[src/rtl/jts16b_snd_pkg.sv]
// Shared constants for the sound-CPU side of the 315-5195 mailbox: IRQ FSM
// encoding, default Z80 I/O ports and status-register bit layout.
package jts16b_snd_pkg;

   typedef enum logic [1:0] {
      IRQ_IDLE = 2'd0,
      IRQ_PEND = 2'd1,
      IRQ_ACK  = 2'd2
   } irq_st_e;

   localparam logic [7:0] PORT_DATA_DEF = 8'h40;
   localparam logic [7:0] PORT_STAT_DEF = 8'h41;
   localparam logic [7:0] IRQ_VEC_DEF   = 8'hFF;
   localparam logic [3:0] NMI_LEN_DEF   = 4'd8;

   localparam int STAT_OBF   = 0;
   localparam int STAT_REPLY = 1;

   // Status port image; unused bits read as zero.
   function automatic logic [7:0] stat_byte(input logic reply, input logic obf);
      logic [7:0] s;
      s             = 8'd0;
      s[STAT_OBF]   = obf;
      s[STAT_REPLY] = reply;
      return s;
   endfunction

endpackage

[src/rtl/jts16b_snd_strobe.sv]
// Z80 bus-cycle decoder: turns IORQ/RD/WR/M1 levels into one-clock strobes,
// one per access, sampled only on cen. Also flags an idle bus on cen.
module jts16b_snd_strobe (
   input  logic rst,
   input  logic clk,
   input  logic cen,
   input  logic iorqn_i,
   input  logic rdn_i,
   input  logic wrn_i,
   input  logic m1n_i,
   output logic io_rd_o,
   output logic io_wr_o,
   output logic inta_o,
   output logic bus_idle_o
);

   logic io_rd_lv, io_wr_lv, inta_lv;
   logic io_rd_q, io_wr_q, inta_q;

   assign io_rd_lv = ~iorqn_i & ~rdn_i & m1n_i;
   assign io_wr_lv = ~iorqn_i & ~wrn_i & m1n_i;
   assign inta_lv  = ~iorqn_i & ~m1n_i;

   // Previous levels only advance on cen, so a held cen still yields one strobe.
   always_ff @(posedge clk or posedge rst) begin
      if (rst) begin
         io_rd_q <= 1'b0;
         io_wr_q <= 1'b0;
         inta_q  <= 1'b0;
      end else if (cen) begin
         io_rd_q <= io_rd_lv;
         io_wr_q <= io_wr_lv;
         inta_q  <= inta_lv;
      end
   end

   assign io_rd_o    = cen & io_rd_lv & ~io_rd_q;
   assign io_wr_o    = cen & io_wr_lv & ~io_wr_q;
   assign inta_o     = cen & inta_lv  & ~inta_q;
   assign bus_idle_o = cen & iorqn_i & m1n_i;

endmodule

[src/rtl/jts16b_sndlatch.sv]
// Sound-CPU end of the 315-5195 mailbox: Z80 data/status ports, INT on byte
// arrival, reply path to the mapper. Optional NMI pulse with SNDLATCH_NMI_EN.
module jts16b_sndlatch
   import jts16b_snd_pkg::*;
#(
   parameter logic [7:0] PORT_DATA = PORT_DATA_DEF,
   parameter logic [7:0] PORT_STAT = PORT_STAT_DEF,
   parameter logic [7:0] IRQ_VEC   = IRQ_VEC_DEF
`ifdef SNDLATCH_NMI_EN
   ,
   parameter logic [3:0] NMI_LEN   = NMI_LEN_DEF
`endif
) (
   input  logic       rst,
   input  logic       clk,
   input  logic       cen,
   input  logic [7:0] sndmap_dout,
   input  logic       sndmap_obf,
   output logic       sndmap_rd,
   output logic       sndmap_wr,
   output logic [7:0] sndmap_din,
   input  logic [7:0] z80_addr,
   input  logic       z80_iorqn,
   input  logic       z80_rdn,
   input  logic       z80_wrn,
   input  logic       z80_m1n,
   input  logic [7:0] z80_dout,
   output logic [7:0] z80_din,
   output logic       z80_intn,
   output logic       z80_nmin,
   output logic [1:0] dbg_st_o
);

   localparam logic [1:0] ST_IDLE = IRQ_IDLE;
   localparam logic [1:0] ST_PEND = IRQ_PEND;
   localparam logic [1:0] ST_ACK  = IRQ_ACK;

   logic       rd_stb, wr_stb, inta_stb, bus_idle;
   logic       data_sel, stat_sel, data_rd, data_wr;
   logic       obf_q, obf_rise;
   logic [1:0] st_q, st_d;
   logic       rearm_q, rearm_d;
   logic       chk_q, chk_d;
   logic       reply_q, reply_d;
   logic [7:0] din_q, din_d;
   logic [7:0] rep_q, rep_d;
   logic       rd_q, wr_q;

   jts16b_snd_strobe u_strobe (
      .rst        (rst),
      .clk        (clk),
      .cen        (cen),
      .iorqn_i    (z80_iorqn),
      .rdn_i      (z80_rdn),
      .wrn_i      (z80_wrn),
      .m1n_i      (z80_m1n),
      .io_rd_o    (rd_stb),
      .io_wr_o    (wr_stb),
      .inta_o     (inta_stb),
      .bus_idle_o (bus_idle)
   );

   assign data_sel = (z80_addr == PORT_DATA);
   assign stat_sel = (z80_addr == PORT_STAT);
   assign data_rd  = rd_stb & data_sel;
   assign data_wr  = wr_stb & data_sel;
   assign obf_rise = sndmap_obf & ~obf_q;

   always_comb begin
      din_d = din_q;
      if (inta_stb) begin
         din_d = IRQ_VEC;
      end else if (rd_stb) begin
         if (data_sel)      din_d = sndmap_dout;
         else if (stat_sel) din_d = stat_byte(reply_q, sndmap_obf);
         else               din_d = 8'hFF;
      end
   end

   always_comb begin
      reply_d = reply_q;
      rep_d   = rep_q;
      if (data_wr) begin
         reply_d = 1'b1;
         rep_d   = z80_dout;
      end else if (data_rd) begin
         reply_d = 1'b0;
      end
   end

   // chk_q marks the first IDLE clock after an acknowledge, where a byte still
   // waiting (obf high) or one that arrived during ACK re-raises the interrupt.
   always_comb begin
      st_d    = st_q;
      rearm_d = rearm_q;
      chk_d   = chk_q;
      case (st_q)
         ST_IDLE: begin
            chk_d   = 1'b0;
            rearm_d = 1'b0;
            if (obf_rise | (chk_q & (sndmap_obf | rearm_q))) st_d = ST_PEND;
         end
         ST_PEND: begin
            if (inta_stb) begin
               st_d = ST_ACK;
               if (obf_rise) rearm_d = 1'b1;
            end else if (data_rd & ~obf_rise) begin
               st_d = ST_IDLE;
            end
         end
         ST_ACK: begin
            if (obf_rise) rearm_d = 1'b1;
            if (bus_idle) begin
               st_d  = ST_IDLE;
               chk_d = 1'b1;
            end
         end
         default: st_d = ST_IDLE;
      endcase
   end

   always_ff @(posedge clk or posedge rst) begin
      if (rst) begin
         obf_q   <= 1'b0;
         st_q    <= ST_IDLE;
         rearm_q <= 1'b0;
         chk_q   <= 1'b0;
         reply_q <= 1'b0;
         din_q   <= 8'd0;
         rep_q   <= 8'd0;
         rd_q    <= 1'b0;
         wr_q    <= 1'b0;
      end else begin
         obf_q   <= sndmap_obf;
         st_q    <= st_d;
         rearm_q <= rearm_d;
         chk_q   <= chk_d;
         reply_q <= reply_d;
         din_q   <= din_d;
         rep_q   <= rep_d;
         rd_q    <= data_rd;
         wr_q    <= data_wr;
      end
   end

   assign sndmap_rd  = rd_q;
   assign sndmap_wr  = wr_q;
   assign sndmap_din = rep_q;
   assign z80_din    = din_q;
   assign z80_intn   = (st_q != ST_PEND);
   assign dbg_st_o   = st_q;

`ifdef SNDLATCH_NMI_EN
   logic [3:0] nmi_cnt_q, nmi_cnt_d;

   // A new byte restarts the pulse even if one is already running.
   always_comb begin
      nmi_cnt_d = nmi_cnt_q;
      if (obf_rise)                     nmi_cnt_d = NMI_LEN;
      else if (cen && nmi_cnt_q != 4'd0) nmi_cnt_d = nmi_cnt_q - 4'd1;
   end

   always_ff @(posedge clk or posedge rst) begin
      if (rst) nmi_cnt_q <= 4'd0;
      else     nmi_cnt_q <= nmi_cnt_d;
   end

   assign z80_nmin = (nmi_cnt_q == 4'd0);
`else
   assign z80_nmin = 1'b1;
`endif

endmodule

[config.mk]
export PLATFORM = ihp-sg13g2
export DESIGN_NAME = jts16b_sndlatch
export DESIGN_NICKNAME = d
export VERILOG_FILES = /design/src/rtl/jts16b_snd_pkg.sv /design/src/rtl/jts16b_snd_strobe.sv /design/src/rtl/jts16b_sndlatch.sv
export SDC_FILE = /design/constraint.sdc
export NUM_CORES = 1
export LEC_CHECK = 0
export ABC_AREA = 1
export ABC_CLOCK_PERIOD_IN_PS = 1600
export BUFFER_PORTS_ARGS = -buffer_cell sg13g2_buf_2
export CELL_PAD_IN_SITES_DETAIL_PLACEMENT = 0
export CELL_PAD_IN_SITES_GLOBAL_PLACEMENT = 1
export CORE_MARGIN = 20
export CORE_UTILIZATION = 40
export DETAILED_ROUTE_END_ITERATION = 7
export PLACE_DENSITY_LB_ADDON = 0.1
export SYNTH_ARGS = -nofsm -noshare
export SYNTH_HDL_FRONTEND = slang
export SYNTH_SLANG_ARGS = --single-unit
export TNS_END_PERCENT = 5
[constraint.sdc]
create_clock -name clk -period 1.6 [get_ports clk]
set_input_delay 0.08 -clock clk [delete_from_list [all_inputs] [get_ports clk]]
set_output_delay 0.08 -clock clk [all_outputs]
set_load 0.005 [all_outputs]
* Word-level counts from Yosys, hierarchy flattened *
Cells that the tools add are included.
Widths: inputs -> output; s select.

storage, ports and cells
  output and inout port bits = 22
  bits of input ports = 32
  flip-flop bits (word level) = 27

cells by class
  bitwise logic cells = 29
  reductions and logical operators = 8
  eq/ne operators = 9
  multiplexer cells = 16

operators by type and width
  operator            count
  $mux 8              4
  $and 1x1->1         18
  $eq 8x7->1 const B  2
  $not 1->1           9
  $mux 2              4
  $ne 2x2->1 const B  3
  $pmux 2 s3          1
  $reduce_bool 2->1   3
  $mux 1              5
  $reduce_and 2->1    2
  $ne 3x3->1 const B  1
  $pmux 1 s3          1
  $reduce_and 3->1    1
  $reduce_bool 3->1   1
  $eq 2x1->1 const B  1
  $eq 2x2->1 const B  1
  $logic_not 2->1     1
  $ne 2x1->1 const B  1
  $or 1x1->1          2
  $pmux 1 s2          1

* Longest topological paths before layout *
Gate-level depths: netlist (run 1).

  depth in word-level cells = 10
  mapped depth = 8

* Modules after synthesis *
From an unflattened synthesis (run 1), not the netlist that was laid out.

unflattened totals
  cell total of the unflattened synthesis = 150
  area, all modules = 2,344.2 um^2

modules (own cells, without submodules)
  module             instances  cells each  sequential area each (um^2)  area an instance (um^2)
  jts16b_sndlatch    1          122         1,175.7                      2,012.2
  jts16b_snd_strobe  1          28          147.0                        332.0

* Worst setup path after synthesis (run 1) *
Ideal clock, no wire load.

  path kind = register to register
  start = register u_strobe.io_rd_q
  end = register din_q[1], in the netlist z80_din[1]
  required time = 1.477 ns
  data arrival time = 0.674 ns
  buffers on the path = 0
  setup time = 0.123 ns
  cell stages (with the launch flop) = 6
  setup slack = 0.803 ns
  cells stage by stage = dfrbpq_1 > nor4_1 > nor2_2 > inv_1 > nor2_1 > a21oi_1

on the way
  longest elaborated chain between the ends = 3

ends and longest elaborated chain
  what                         line                     RTL
  start, declared              jts16b_snd_strobe.sv:18  logic io_rd_q, io_wr_q, inta_q;
  start signal, assigned       jts16b_snd_strobe.sv:31  io_rd_q <= io_rd_lv;
  $not 1->1                    jts16b_snd_strobe.sv:37  assign io_rd_o = cen & io_rd_lv & ~io_rd_q;
  $and 1x1->1                  jts16b_snd_strobe.sv:37
  $reduce_bool 2->1 (no line)  n/a
  end signal, assigned         jts16b_sndlatch.sv:139   din_q <= din_d;
  end, declared                jts16b_sndlatch.sv:45    logic [7:0] din_q, din_d;

No other way between the ends.
A chain may end at the register's enable or synchronous reset.

* Worst setup path after layout (run 1) *
Same ends and word-level chain as after synthesis.

==> results of run 1 <==
sequential cells by signal (all words and copies together), names as in the netlist:
name,cells
u_strobe.inta_q,1
u_strobe.io_rd_q,1
obf_q,1
dbg_st_o,2
sndmap_din,8
rearm_q,1
sndmap_rd,1
sndmap_wr,1
u_strobe.io_wr_q,1
z80_din,8
reply_q,1
chk_q,1
where the power goes:
part / internal, uW / switching [uW]
logic: 71.3 / 81.0
clock network: 117 / 137
registers: 938 / 17.2
total: 1130 / 235
placed cells by master (no fill, tap or decap), types with 2 or more instances in the layout:
cell type,Yosys,final
buf_2,0,52
inv_1,32,33
nand2_1,27,27
dfrbpq_1,27,27
o21ai_1,14,14
nor2_1,8,8
a22oi_1,7,7
nor2_2,5,5
buf_4,1,5
buf_1,1,5
nand2_2,4,4
nand3_1,4,4
inv_2,2,2
nand4_1,2,2
nor2b_1,2,2
a21oi_1,2,2
nand2b_1,2,2
layer usage:
| metal | share of wire [%] | global-route usage, % | wire length (um) |
|---|---|---|---|
| Metal3 | 50 | 8.98 | 2280 |
| Metal2 | 50 | 10.5 | 2270 |
| Metal5 | 0 | 0 | 0 |
| Metal4 | 0.39 | 0 | 18 |
metrics by stage:
stage,instances,power [uW],hold slack (ns)
4_1_cts,208,1380,0.0471
6_report,208,1360,0.0551
5_1_grt,208,1420,0.0450
3_3_place_gp,201,1120,0.193
3_5_place_dp,201,1120,0.197
2_1_floorplan,146,1050,0.112
layout make-up:
| class | instances | area [um^2] | share of cell area [%] |
|---|---|---|---|
| Inverter | 34 | 189 | 6.61 |
| Clock buffer | 5 | 72.6 | 2.54 |
| Multi-Input combinational cell | 82 | 735 | 25.7 |
| Timing Repair Buffer | 58 | 524 | 18.4 |
| Tie cell | 1 | 7.26 | 0.254 |
| Sequential cell | 27 | 1320 | 46.3 |
| Clock inverter | 1 | 5.44 | 0.191 |
worst max-delay path: stages (launching register included):
cell	delay, ns
dfrbpq_1	0.18
nor4_1	0.28
nor2_2	0.17
inv_1	0.07
nor2_1	0.04
a21oi_1	0.07
how the worst max path moves through the flow:
stage / start / endpoint / depth (start not counted)
after CTS: u_strobe.io_rd_q$_DFFE_PP0P_ / z80_din[1]$_DFFE_PP0P_ / 5
after floorplan: u_strobe.io_rd_q$_DFFE_PP0P_ / z80_din[1]$_DFFE_PP0P_ / 5
after detailed placement: cen / sndmap_din[2]$_DFFE_PP0P_ / 8
after global routing: u_strobe.io_rd_q$_DFFE_PP0P_ / z80_din[1]$_DFFE_PP0P_ / 5
after global placement: cen / sndmap_din[3]$_DFFE_PP0P_ / 8
final: u_strobe.io_rd_q$_DFFE_PP0P_ / z80_din[1]$_DFFE_PP0P_ / 5
cell families (layout without fill, tap and decap cells):
logic type / Yosys count / after routing
buf+inv: 36 / 98
simple gates: 57 / 57
flops: 27 / 27
compound gates: 24 / 24
other cells: 1 / 1
mux: 1 / 1
==> impl_metrics.json, run 1 <==
{
  "grt_use_total_pct": 4.83,
  "hold_viol_final": 0,
  "hold_buffers": 1,
  "diodes": 0,
  "synth-simple-area-share_pct": 21.2,
  "num_io_pins": 54,
  "power.leakage_uw": 0.171,
  "synth_comb_area_leader": "simple AND/OR/NAND/NOR gates",
  "yosysUniqueCellTypes": 22,
  "first_pass_iters": 3,
  "maxSlewViolCount": 0,
  "die_area_um2": 13300,
  "fill_cells": 321,
  "fin_crit_sh_pct": 57.7,
  "die_y_um": 115,
  "tns_ns": 0,
  "placed_cell_area_um2": 2760,
  "fp.coreArea_um2": 5380,
  "hold_path.class": "input port to register",
  "postSynthAreaPerCell_um2": 15.6,
  "status": "complete, no violations",
  "ctsLongestPathBuffers": 2,
  "path_class": "register to register",
  "path_clk_slew_ns": 0.05,
  "synth_compound_area_share_pct": 10.3,
  "rr_endpoint": "z80_din[1]$_DFFE_PP0P_",
  "yosysWarnings": 1,
  "synth_ff_type": "dfrbpq_1",
  "reg2regPathDepth": 5,
  "grt.overflow.total": 0,
  "synth_nets": 178,
  "cts_htree_levels": 2,
  "fin_util_pct": 53.1,
  "cts_sinks": 27,
  "critPathMaxFanout": 7,
  "rrSetupSlack_ns": 0.68,
  "grt_max_degree": 9,
  "yosysSeqAreaShare_pct": 58.1,
  "nNetsFinal": 241,
  "rsz0062_at_grt": "no",
  "synth_area_um2": 2280,
  "cts_resized": 0,
  "startpoint_type": "register",
  "clk_latency_ns": 0.19,
  "timing.fmax_ghz": 1.08,
  "synthMuxAreaShare_pct": 0.798,
  "worstMarginPinSlew_ns": 0.287,
  "antenna_found_initial": 0,
  "die_w_um": 115,
  "rows": 19,
  "p_per_area_nw_per_um2": 477,
  "cp_data_required_time_ns": 1.67,
  "drc": 0,
  "ant_nets": 0,
  "grt_pass1_wl_mm": 7.06,
  "drtIter0Drc": 28,
  "drv_fanout": 0,
  "final_area_um2": 2860,
  "cts_setup_buffers": 0,
  "hpwl_mm": 3.87,
  "finalClockSkew_ns": 0.00351,
  "io_buffers": 52,
  "syn_inst": 146,
  "first_global_vias": 1166,
  "drive_gt1_share_pct": 33.2,
  "synth-xor-area-share_pct": 0,
  "ys_top_cells_by_area": "dfrbpq_1, nand2_1, inv_1",
  "cts_tree": "done",
  "tap_cells": 0,
  "start_util_pct": 42.3,
  "vias_per_cell": 5.01,
  "gp_congestion": 0.573,
  "min_delay_path_depth": 3,
  "setup_viol": 0,
  "wire_per_inst_um": 22.0,
  "num_vias": 1042,
  "synth.most_common_cell": "inv_1",
  "synth.ff_latch_count": 27,
  "worst_slew_margin_rel_pct": 88.6,
  "wl_mm": 4.57,
  "endpoint_kind": "register",
  "hp-start": "z80_dout[7]",
  "post-place-ws_ns": 0.620,
  "synth.largest_area_cell": "dfrbpq_1",
  "clockRootBuffer": "buf_4",
  "whs_endpoint": "sndmap_din[7]$_DFFE_PP0P_",
  "cts_inserted_buffers": 5,
  "r2r_start": "u_strobe.io_rd_q$_DFFE_PP0P_",
  "setup_ws_ns": 0.677,
  "maxCapViolations": 0,
  "critPathArrivalTime_ns": 0.99,
  "yosysTopAreaCellShare_pct": 58.1,
  "synthTopCellsByCount": "inv_1, dfrbpq_1, nand2_1",
  "fin_crit_ns": 0.923,
  "irDropWorstVdd_mv": 3.56,
  "area_growth_pct": 25.5
}
No activity file was read; power rests on OpenSTA's default activity.
==> run 2: changes to the inputs <==
Settings changed: ABC_AREA 1 to 0, ABC_CLOCK_PERIOD_IN_PS 1600 to 950, CORE_UTILIZATION 40 to 38.
Clock period 1.6 ns to 0.95 ns, I/O delays scaled along.
==> run 2 against run 1 <==
Hold slack got worse by 0.035 ns; power increased by 71%; non-clock buffer count increased by 14; sequential share of layout area decreased by 0.64 points; sequential power increased by 70%; final area increased by 1.4%; routed wire length increased by 1.4%; flip-flop and latch count unchanged; final cell count decreased by 8.7%; worst setup slack got worse by 0.54 ns; clock-buffer cell count unchanged; clock power increased by 67%; largest cell class unchanged.
==> impl_metrics.json, run 2 <==
{
  "cts_inserted_buffers": 5,
  "endpoint_kind": "register",
  "syn_inst": 115,
  "ctsLongestPathBuffers": 2,
  "wire_per_inst_um": 24.4,
  "yosysWarnings": 1,
  "synthTopCellsByCount": "dfrbpq_1, inv_1, o21ai_1",
  "drtIter0Drc": 24,
  "first_global_vias": 1108,
  "slowest_stage": "dlygate4sd3_1",
  "vias_per_cell": 5.32,
  "clockRootBuffer": "buf_4",
  "fin_util_pct": 53.5,
  "gp_congestion": 0.547,
  "cts_tree": "done",
  "dpl.cell_count": 182,
  "path_cells": "dlygate4sd3_1 > buf_2 > nor2b_1 > nor4_1 > nor2b_1 > o21ai_1",
  "maxSlewViolCount": 0,
  "postSynthAreaPerCell_um2": 19.0,
  "power_uw": 2330,
  "synth.ff_latch_count": 27,
  "cp_data_required_time_ns": 1.03,
  "timing.fmax_ghz": 1.23,
  "post-place-ws_ns": -0.0455,
  "fin_crit_sh_pct": 85.9,
  "crit_path_frequent_cell": "nor2b_1",
  "power.leakage_uw": 0.168,
  "irDropWorstVdd_mv": 3.45,
  "final_area_um2": 2900,
  "most-common-layout-cells": "buf_2, dfrbpq_1, inv_1, buf_1, o21ai_1",
  "critPathArrivalTime_ns": 0.90,
  "synth.most_common_cell": "dfrbpq_1",
  "ys_top_cells_by_area": "dfrbpq_1, mux2_1, o21ai_1",
  "fp.coreArea_um2": 5410,
  "first_pass_iters": 4,
  "layout_commonest_cell": "buf_2",
  "path_clk_slew_ns": 0.05,
  "maxCapViolations": 0,
  "drive_gt1_share_pct": 33.2,
  "hold_viol_final": 0,
  "drc": 0,
  "ant_nets": 0,
  "die_area_um2": 13400,
  "diodes": 0,
  "synth_ff_type": "dfrbpq_1",
  "worst_slew_margin_rel_pct": 91.1,
  "fill_cells": 328,
  "fin_crit_ns": 0.816,
  "path_class": "input port to register",
  "cts_sinks": 27,
  "finalNonFillerCells": 190,
  "cts_htree_levels": 2,
  "p_per_area_nw_per_um2": 805,
  "nNetsFinal": 223,
  "yosysTopAreaCellShare_pct": 60.7,
  "cts_resized": 0,
  "tap_cells": 0,
  "hpwl_mm": 3.81,
  "io_buffers": 52,
  "num_io_pins": 54,
  "finalClockSkew_ns": 0.00277,
  "antenna_found_initial": 0,
  "hold_path.class": "input port to register",
  "placed_cell_area_um2": 2780,
  "drv_fanout": 0,
  "multi_input_area_um2": 740,
  "slowest_delay_ns": 0.37,
  "area_growth_pct": 32.8,
  "grt.overflow.total": 0,
  "yosysUniqueCellTypes": 22,
  "yosysSeqAreaShare_pct": 60.7,
  "grt_pass1_wl_mm": 7.21,
  "rrSetupSlack_ns": 0.16,
  "synth_area_um2": 2180,
  "synth_nets": 147,
  "num_vias": 1011,
  "setup_viol": 0,
  "clk_latency_ns": 0.19,
  "rsz0062_at_grt": "no",
  "grt_max_degree": 9,
  "critPathMaxFanout": 4,
  "wl_mm": 4.64,
  "start_util_pct": 40.3,
  "startpoint_type": "input port",
  "status": "complete, no violations",
  "setup_ws_ns": 0.134,
  "synth.largest_area_cell": "dfrbpq_1",
  "die_w_um": 116,
  "rows": 19,
  "grt_use_total_pct": 4.91,
  "die_y_um": 116,
  "worstMarginPinSlew_ns": 0.224,
  "seq_area_um2": 1320
}
[run 2: worst max-delay path: cells and delay by family]
family | cells | cell delay (ns)
AND/OR/NAND/NOR | 3 | 0.33
AO/OA/AOI/OAI | 1 | 0.06
buffers and inverters | 2 | 0.47
[run 2: worst paths after layout]
path,depth (start not counted),from,end
min reg2reg,1,u_strobe.io_wr_q$_DFFE_PP0P_,sndmap_wr$_DFF_PP0_
max reg2reg,4,u_strobe.io_rd_q$_DFFE_PP0P_,z80_din[1]$_DFFE_PP0P_
max in group asynchronous,3,rst,z80_din[6]$_DFFE_PP0P_
max,6,sndmap_obf,dbg_st_o[0]$_DFFE_PP0P_
min in group asynchronous,2,rst,sndmap_din[0]$_DFFE_PP0P_
min,3,sndmap_dout[2],z80_din[2]$_DFFE_PP0P_
[run 2: layout make-up]
class | count | area share (%)
Sequential cell | 27 | 45.7
Inverter | 15 | 2.82
Multi-Input combinational cell | 69 | 25.6
Clock inverter | 1 | 0.188
Timing Repair Buffer | 72 | 23.0
Clock buffer | 5 | 2.51
Tie cell | 1 | 0.251
[run 2: cells by family (layout without fill, tap and decap cells)]
| logic type | Yosys count | after routing | share of synthesized area (%) |
|---|---|---|---|
| buf+inv | 18 | 93 | 5.08 |
| compound gates | 20 | 20 | 8.97 |
| simple gates | 40 | 40 | 17.5 |
| flops | 27 | 27 | 60.7 |
| mux | 9 | 9 | 7.49 |
| other cells | 1 | 1 | 0.333 |
[run 2: where the power goes]
part           internal, uW  switching [uW]  total [uW]
Combinational           149             135         284
Clock                   198             229         427
Sequential             1580            40.4        1620
[run 2: metal layers]
metal	track usage, %	routed length, um
Metal3	7.84	2070
Metal5	0	0
Metal4	0	0
Metal2	12.4	2570
[run 2: timing repair]
item / 4_1_cts / 5_1_grt
hold buffers: 1 / 0
hold endpoints to repair: 1 / 0
setup endpoints to repair: 0 / 8
setup buffers: 0 / 1
[run 2: through the flow]
stage                     setup TNS (ns)  hold slack (ns)
after detailed placement          -0.343            0.173
final                                  0           0.0204
after global placement                 0            0.170
after CTS                              0           0.0153
after floorplan                        0           0.0797
after global routing                   0           0.0220
==> run 3: changes to the inputs <==
Settings changed: PLACE_DENSITY_LB_ADDON 0.1 to 0.12, SYNTH_HIERARCHICAL set to 1.
==> run 3 against run 2 <==
Synthesized cell count fell by 3.5%; final area down 1.7%; power fell by 3.9%; hold slack worse by 0.00056 ns; first-iteration DRC count is 21% higher; non-clock buffer count down 6; via count fell by 4.3%; register-to-register slack got worse by 0.09 ns; sequential share of layout area is 0.85 points higher; core utilization is 0.91 points lower; clock power barely moved; critical path type is now register to register; largest power group unchanged; highest routed layer is now Metal4.
==> impl_metrics.json, run 3 <==
{
  "yosysTopAreaCellShare_pct": 60.8,
  "drc": 0,
  "status": "complete, no violations",
  "p_per_area_nw_per_um2": 787,
  "die_w_um": 116,
  "rows": 19,
  "wire_per_inst_um": 25.5,
  "hpwl_mm": 3.74,
  "cp_data_required_time_ns": 1.02,
  "fin_util_pct": 52.6,
  "pwr-share-comb_pct": 10.0,
  "drive_gt1_share_pct": 38.5,
  "hold_viol_final": 0,
  "hold_path.class": "input port to register",
  "synth_nets": 143,
  "finalNonFillerCells": 179,
  "nNetsFinal": 212,
  "io_buffers": 52,
  "synth_area_um2": 2180,
  "cts_inserted_buffers": 5,
  "grt_use_total_pct": 4.77,
  "irDropWorstVdd_mv": 5.03,
  "fp.coreArea_um2": 5410,
  "gp_congestion": 0.550,
  "synth_ff_type": "dfrbpq_1",
  "endpoint_kind": "register",
  "die_y_um": 116,
  "power_uw": 2240,
  "maxSlewViolCount": 0,
  "setup_viol": 0,
  "num_io_pins": 54,
  "timing.fmax_ghz": 1.13,
  "grt_max_degree": 9,
  "clkPwrFrac_pct": 19.0,
  "wl_mm": 4.56,
  "worstMarginPinSlew_ns": 0.255,
  "num_vias": 968,
  "area_growth_pct": 30.9,
  "worst_slew_margin_rel_pct": 89.8,
  "clockRootBuffer": "buf_4",
  "ctsLongestPathBuffers": 2,
  "fin_crit_ns": 0.881,
  "path_clk_slew_ns": 0.05,
  "die_area_um2": 13400,
  "crit_family": "buffers and inverters",
  "p_int_uw": 1870,
  "critPathArrivalTime_ns": 0.95,
  "grt.overflow.total": 0,
  "path_cells": "nor3_2 > nand4_1 > buf_2 > buf_4 > mux2_1",
  "p_switching_uw": 372,
  "ant_nets": 0,
  "diodes": 0,
  "maxCapViolations": 0,
  "postSynthAreaPerCell_um2": 19.6,
  "critPathMaxFanout": 8,
  "vias_per_cell": 5.41,
  "drv_fanout": 0,
  "swShare_pct": 16.6,
  "hold_slack_ns": 0.0198,
  "antenna_found_initial": 0,
  "metal4_length_um": 61,
  "cts_tree": "done",
  "power.leakage_uw": 0.174,
  "seqPwrFrac_pct": 71.0,
  "seq_area_um2": 1320,
  "tap_cells": 0,
  "cts_sinks": 27,
  "synthTopCellsByCount": "dfrbpq_1, inv_1, nand2b_1",
  "drtIter0Drc": 29,
  "yosysWarnings": 4,
  "first_pass_iters": 4,
  "path_class": "register to register",
  "yosysUniqueCellTypes": 23,
  "grt_pass1_wl_mm": 6.98,
  "first_global_vias": 1083,
  "route.layer.metal2.wl_mm": 2.48,
  "finalClockSkew_ns": 0.00260,
  "wl_metal3_mm": 2.02,
  "clk_latency_ns": 0.19,
  "synth.most_common_cell": "dfrbpq_1",
  "fin_crit_sh_pct": 92.8,
  "layout_commonest_cell": "buf_2",
  "slowest_delay_ns": 0.20,
  "syn_inst": 111,
  "final_area_um2": 2850,
  "yosysSeqAreaShare_pct": 60.8,
  "ys_top_cells_by_area": "dfrbpq_1, mux2_1, nand2b_1",
  "cts_htree_levels": 2,
  "synth.largest_area_cell": "dfrbpq_1",
  "dpl.cell_count": 172,
  "cp_num_buf_inv": 2,
  "start_util_pct": 40.2,
  "fill_cells": 325,
  "slowest_stage": "dfrbpq_1",
  "multi_input_area_um2": 728,
  "placed_cell_area_um2": 2750,
  "startpoint_type": "register",
  "most-common-layout-cells": "buf_2, dfrbpq_1, inv_1",
  "synth.ff_latch_count": 27,
  "cts_setup_buffers": 0
}
==> run 3: what timing repair did <==
action / in CTS / in global routing
hold endpoints to repair: 1 / 0
endpoints found under the setup margin: 8 / 15
resized for setup: 1 / 2
pin swaps: 0 / 3
hold buffers: 1 / 0
==> run 3: path summary, 6_finish.rpt <==
check | from | to | slack (ns) | cells past startpoint
worst min-delay path | sndmap_dout[5] | z80_din[5]$_DFFE_PP0P_ | 0.02 | 3
max in group asynchronous | rst | z80_din[4]$_DFFE_PP0P_ | 0.50 | 3
min in group asynchronous | rst | u_strobe/inta_q$_DFFE_PP0P_ | 0.11 | 2
worst max-delay path | u_strobe/io_wr_q$_DFFE_PP0P_ | sndmap_din[7]$_DFFE_PP0P_ | 0.07 | 5
worst min register to register | chk_q$_DFFE_PP0P_ | chk_q$_DFFE_PP0P_ | 0.30 | 2
worst max register to register | u_strobe/io_wr_q$_DFFE_PP0P_ | sndmap_din[7]$_DFFE_PP0P_ | 0.07 | 5
==> run 3: per-layer routing <==
| layer | share of wire (%) | track usage, % | vias up |
|---|---|---|---|
| Metal1 | - | - | 535 |
| Metal5 | 0 | 0 | - |
| Metal2 | 54 | 11.6 | 418 |
| Metal3 | 44 | 7.92 | 15 |
| Metal4 | 1.3 | 0 | 0 |
==> run 3: kinds of logic after synthesis <==
family                 count (synthesis)  share of synthesized area, %
and+or+nand+nor                       34                          16.2
muxes                                  9                          7.51
buffers and inverters                 19                          5.51
other                                  1                         0.334
DFF                                   27                          60.8
AOI/OAI and AO/OA                     21                          9.66
==> run 3: power by group through the flow <==
stage	combinational [uW]	sequential, uW	clock [uW]
2_1_floorplan	100	1600	0
3_3_place_gp	220	1610	0
3_5_place_dp	225	1610	0
4_1_cts	229	1590	444
5_1_grt	249	1590	488
6_report	224	1590	426
==> run 3: per-stage QoR <==
stage / setup TNS [ns] / worst slack [ns]
2_1_floorplan: 0 / 0.0621
3_3_place_gp: -0.0207 / -0.00340
3_5_place_dp: -0.184 / -0.0416
4_1_cts: 0 / 0.0205
5_1_grt: -0.000208 / -0.000208
6_report: 0 / 0.0688
==> run 3: layout make-up <==
type	instances	share of cell area, %
inverters	15	2.87
repair buffers	66	22.1
tie cells	1	0.255
clock buffers	5	2.55
flip-flops and latches	27	46.5
clock inverters	1	0.191
multi-input cells	64	25.6
==> run 3: worst min-delay path, delay by kind of cell <==
kind | cells | cell delay, ns
compound gates | 1 | 0.04
simple gates | 1 | 0.03
buf+inv | 1 | 0.06
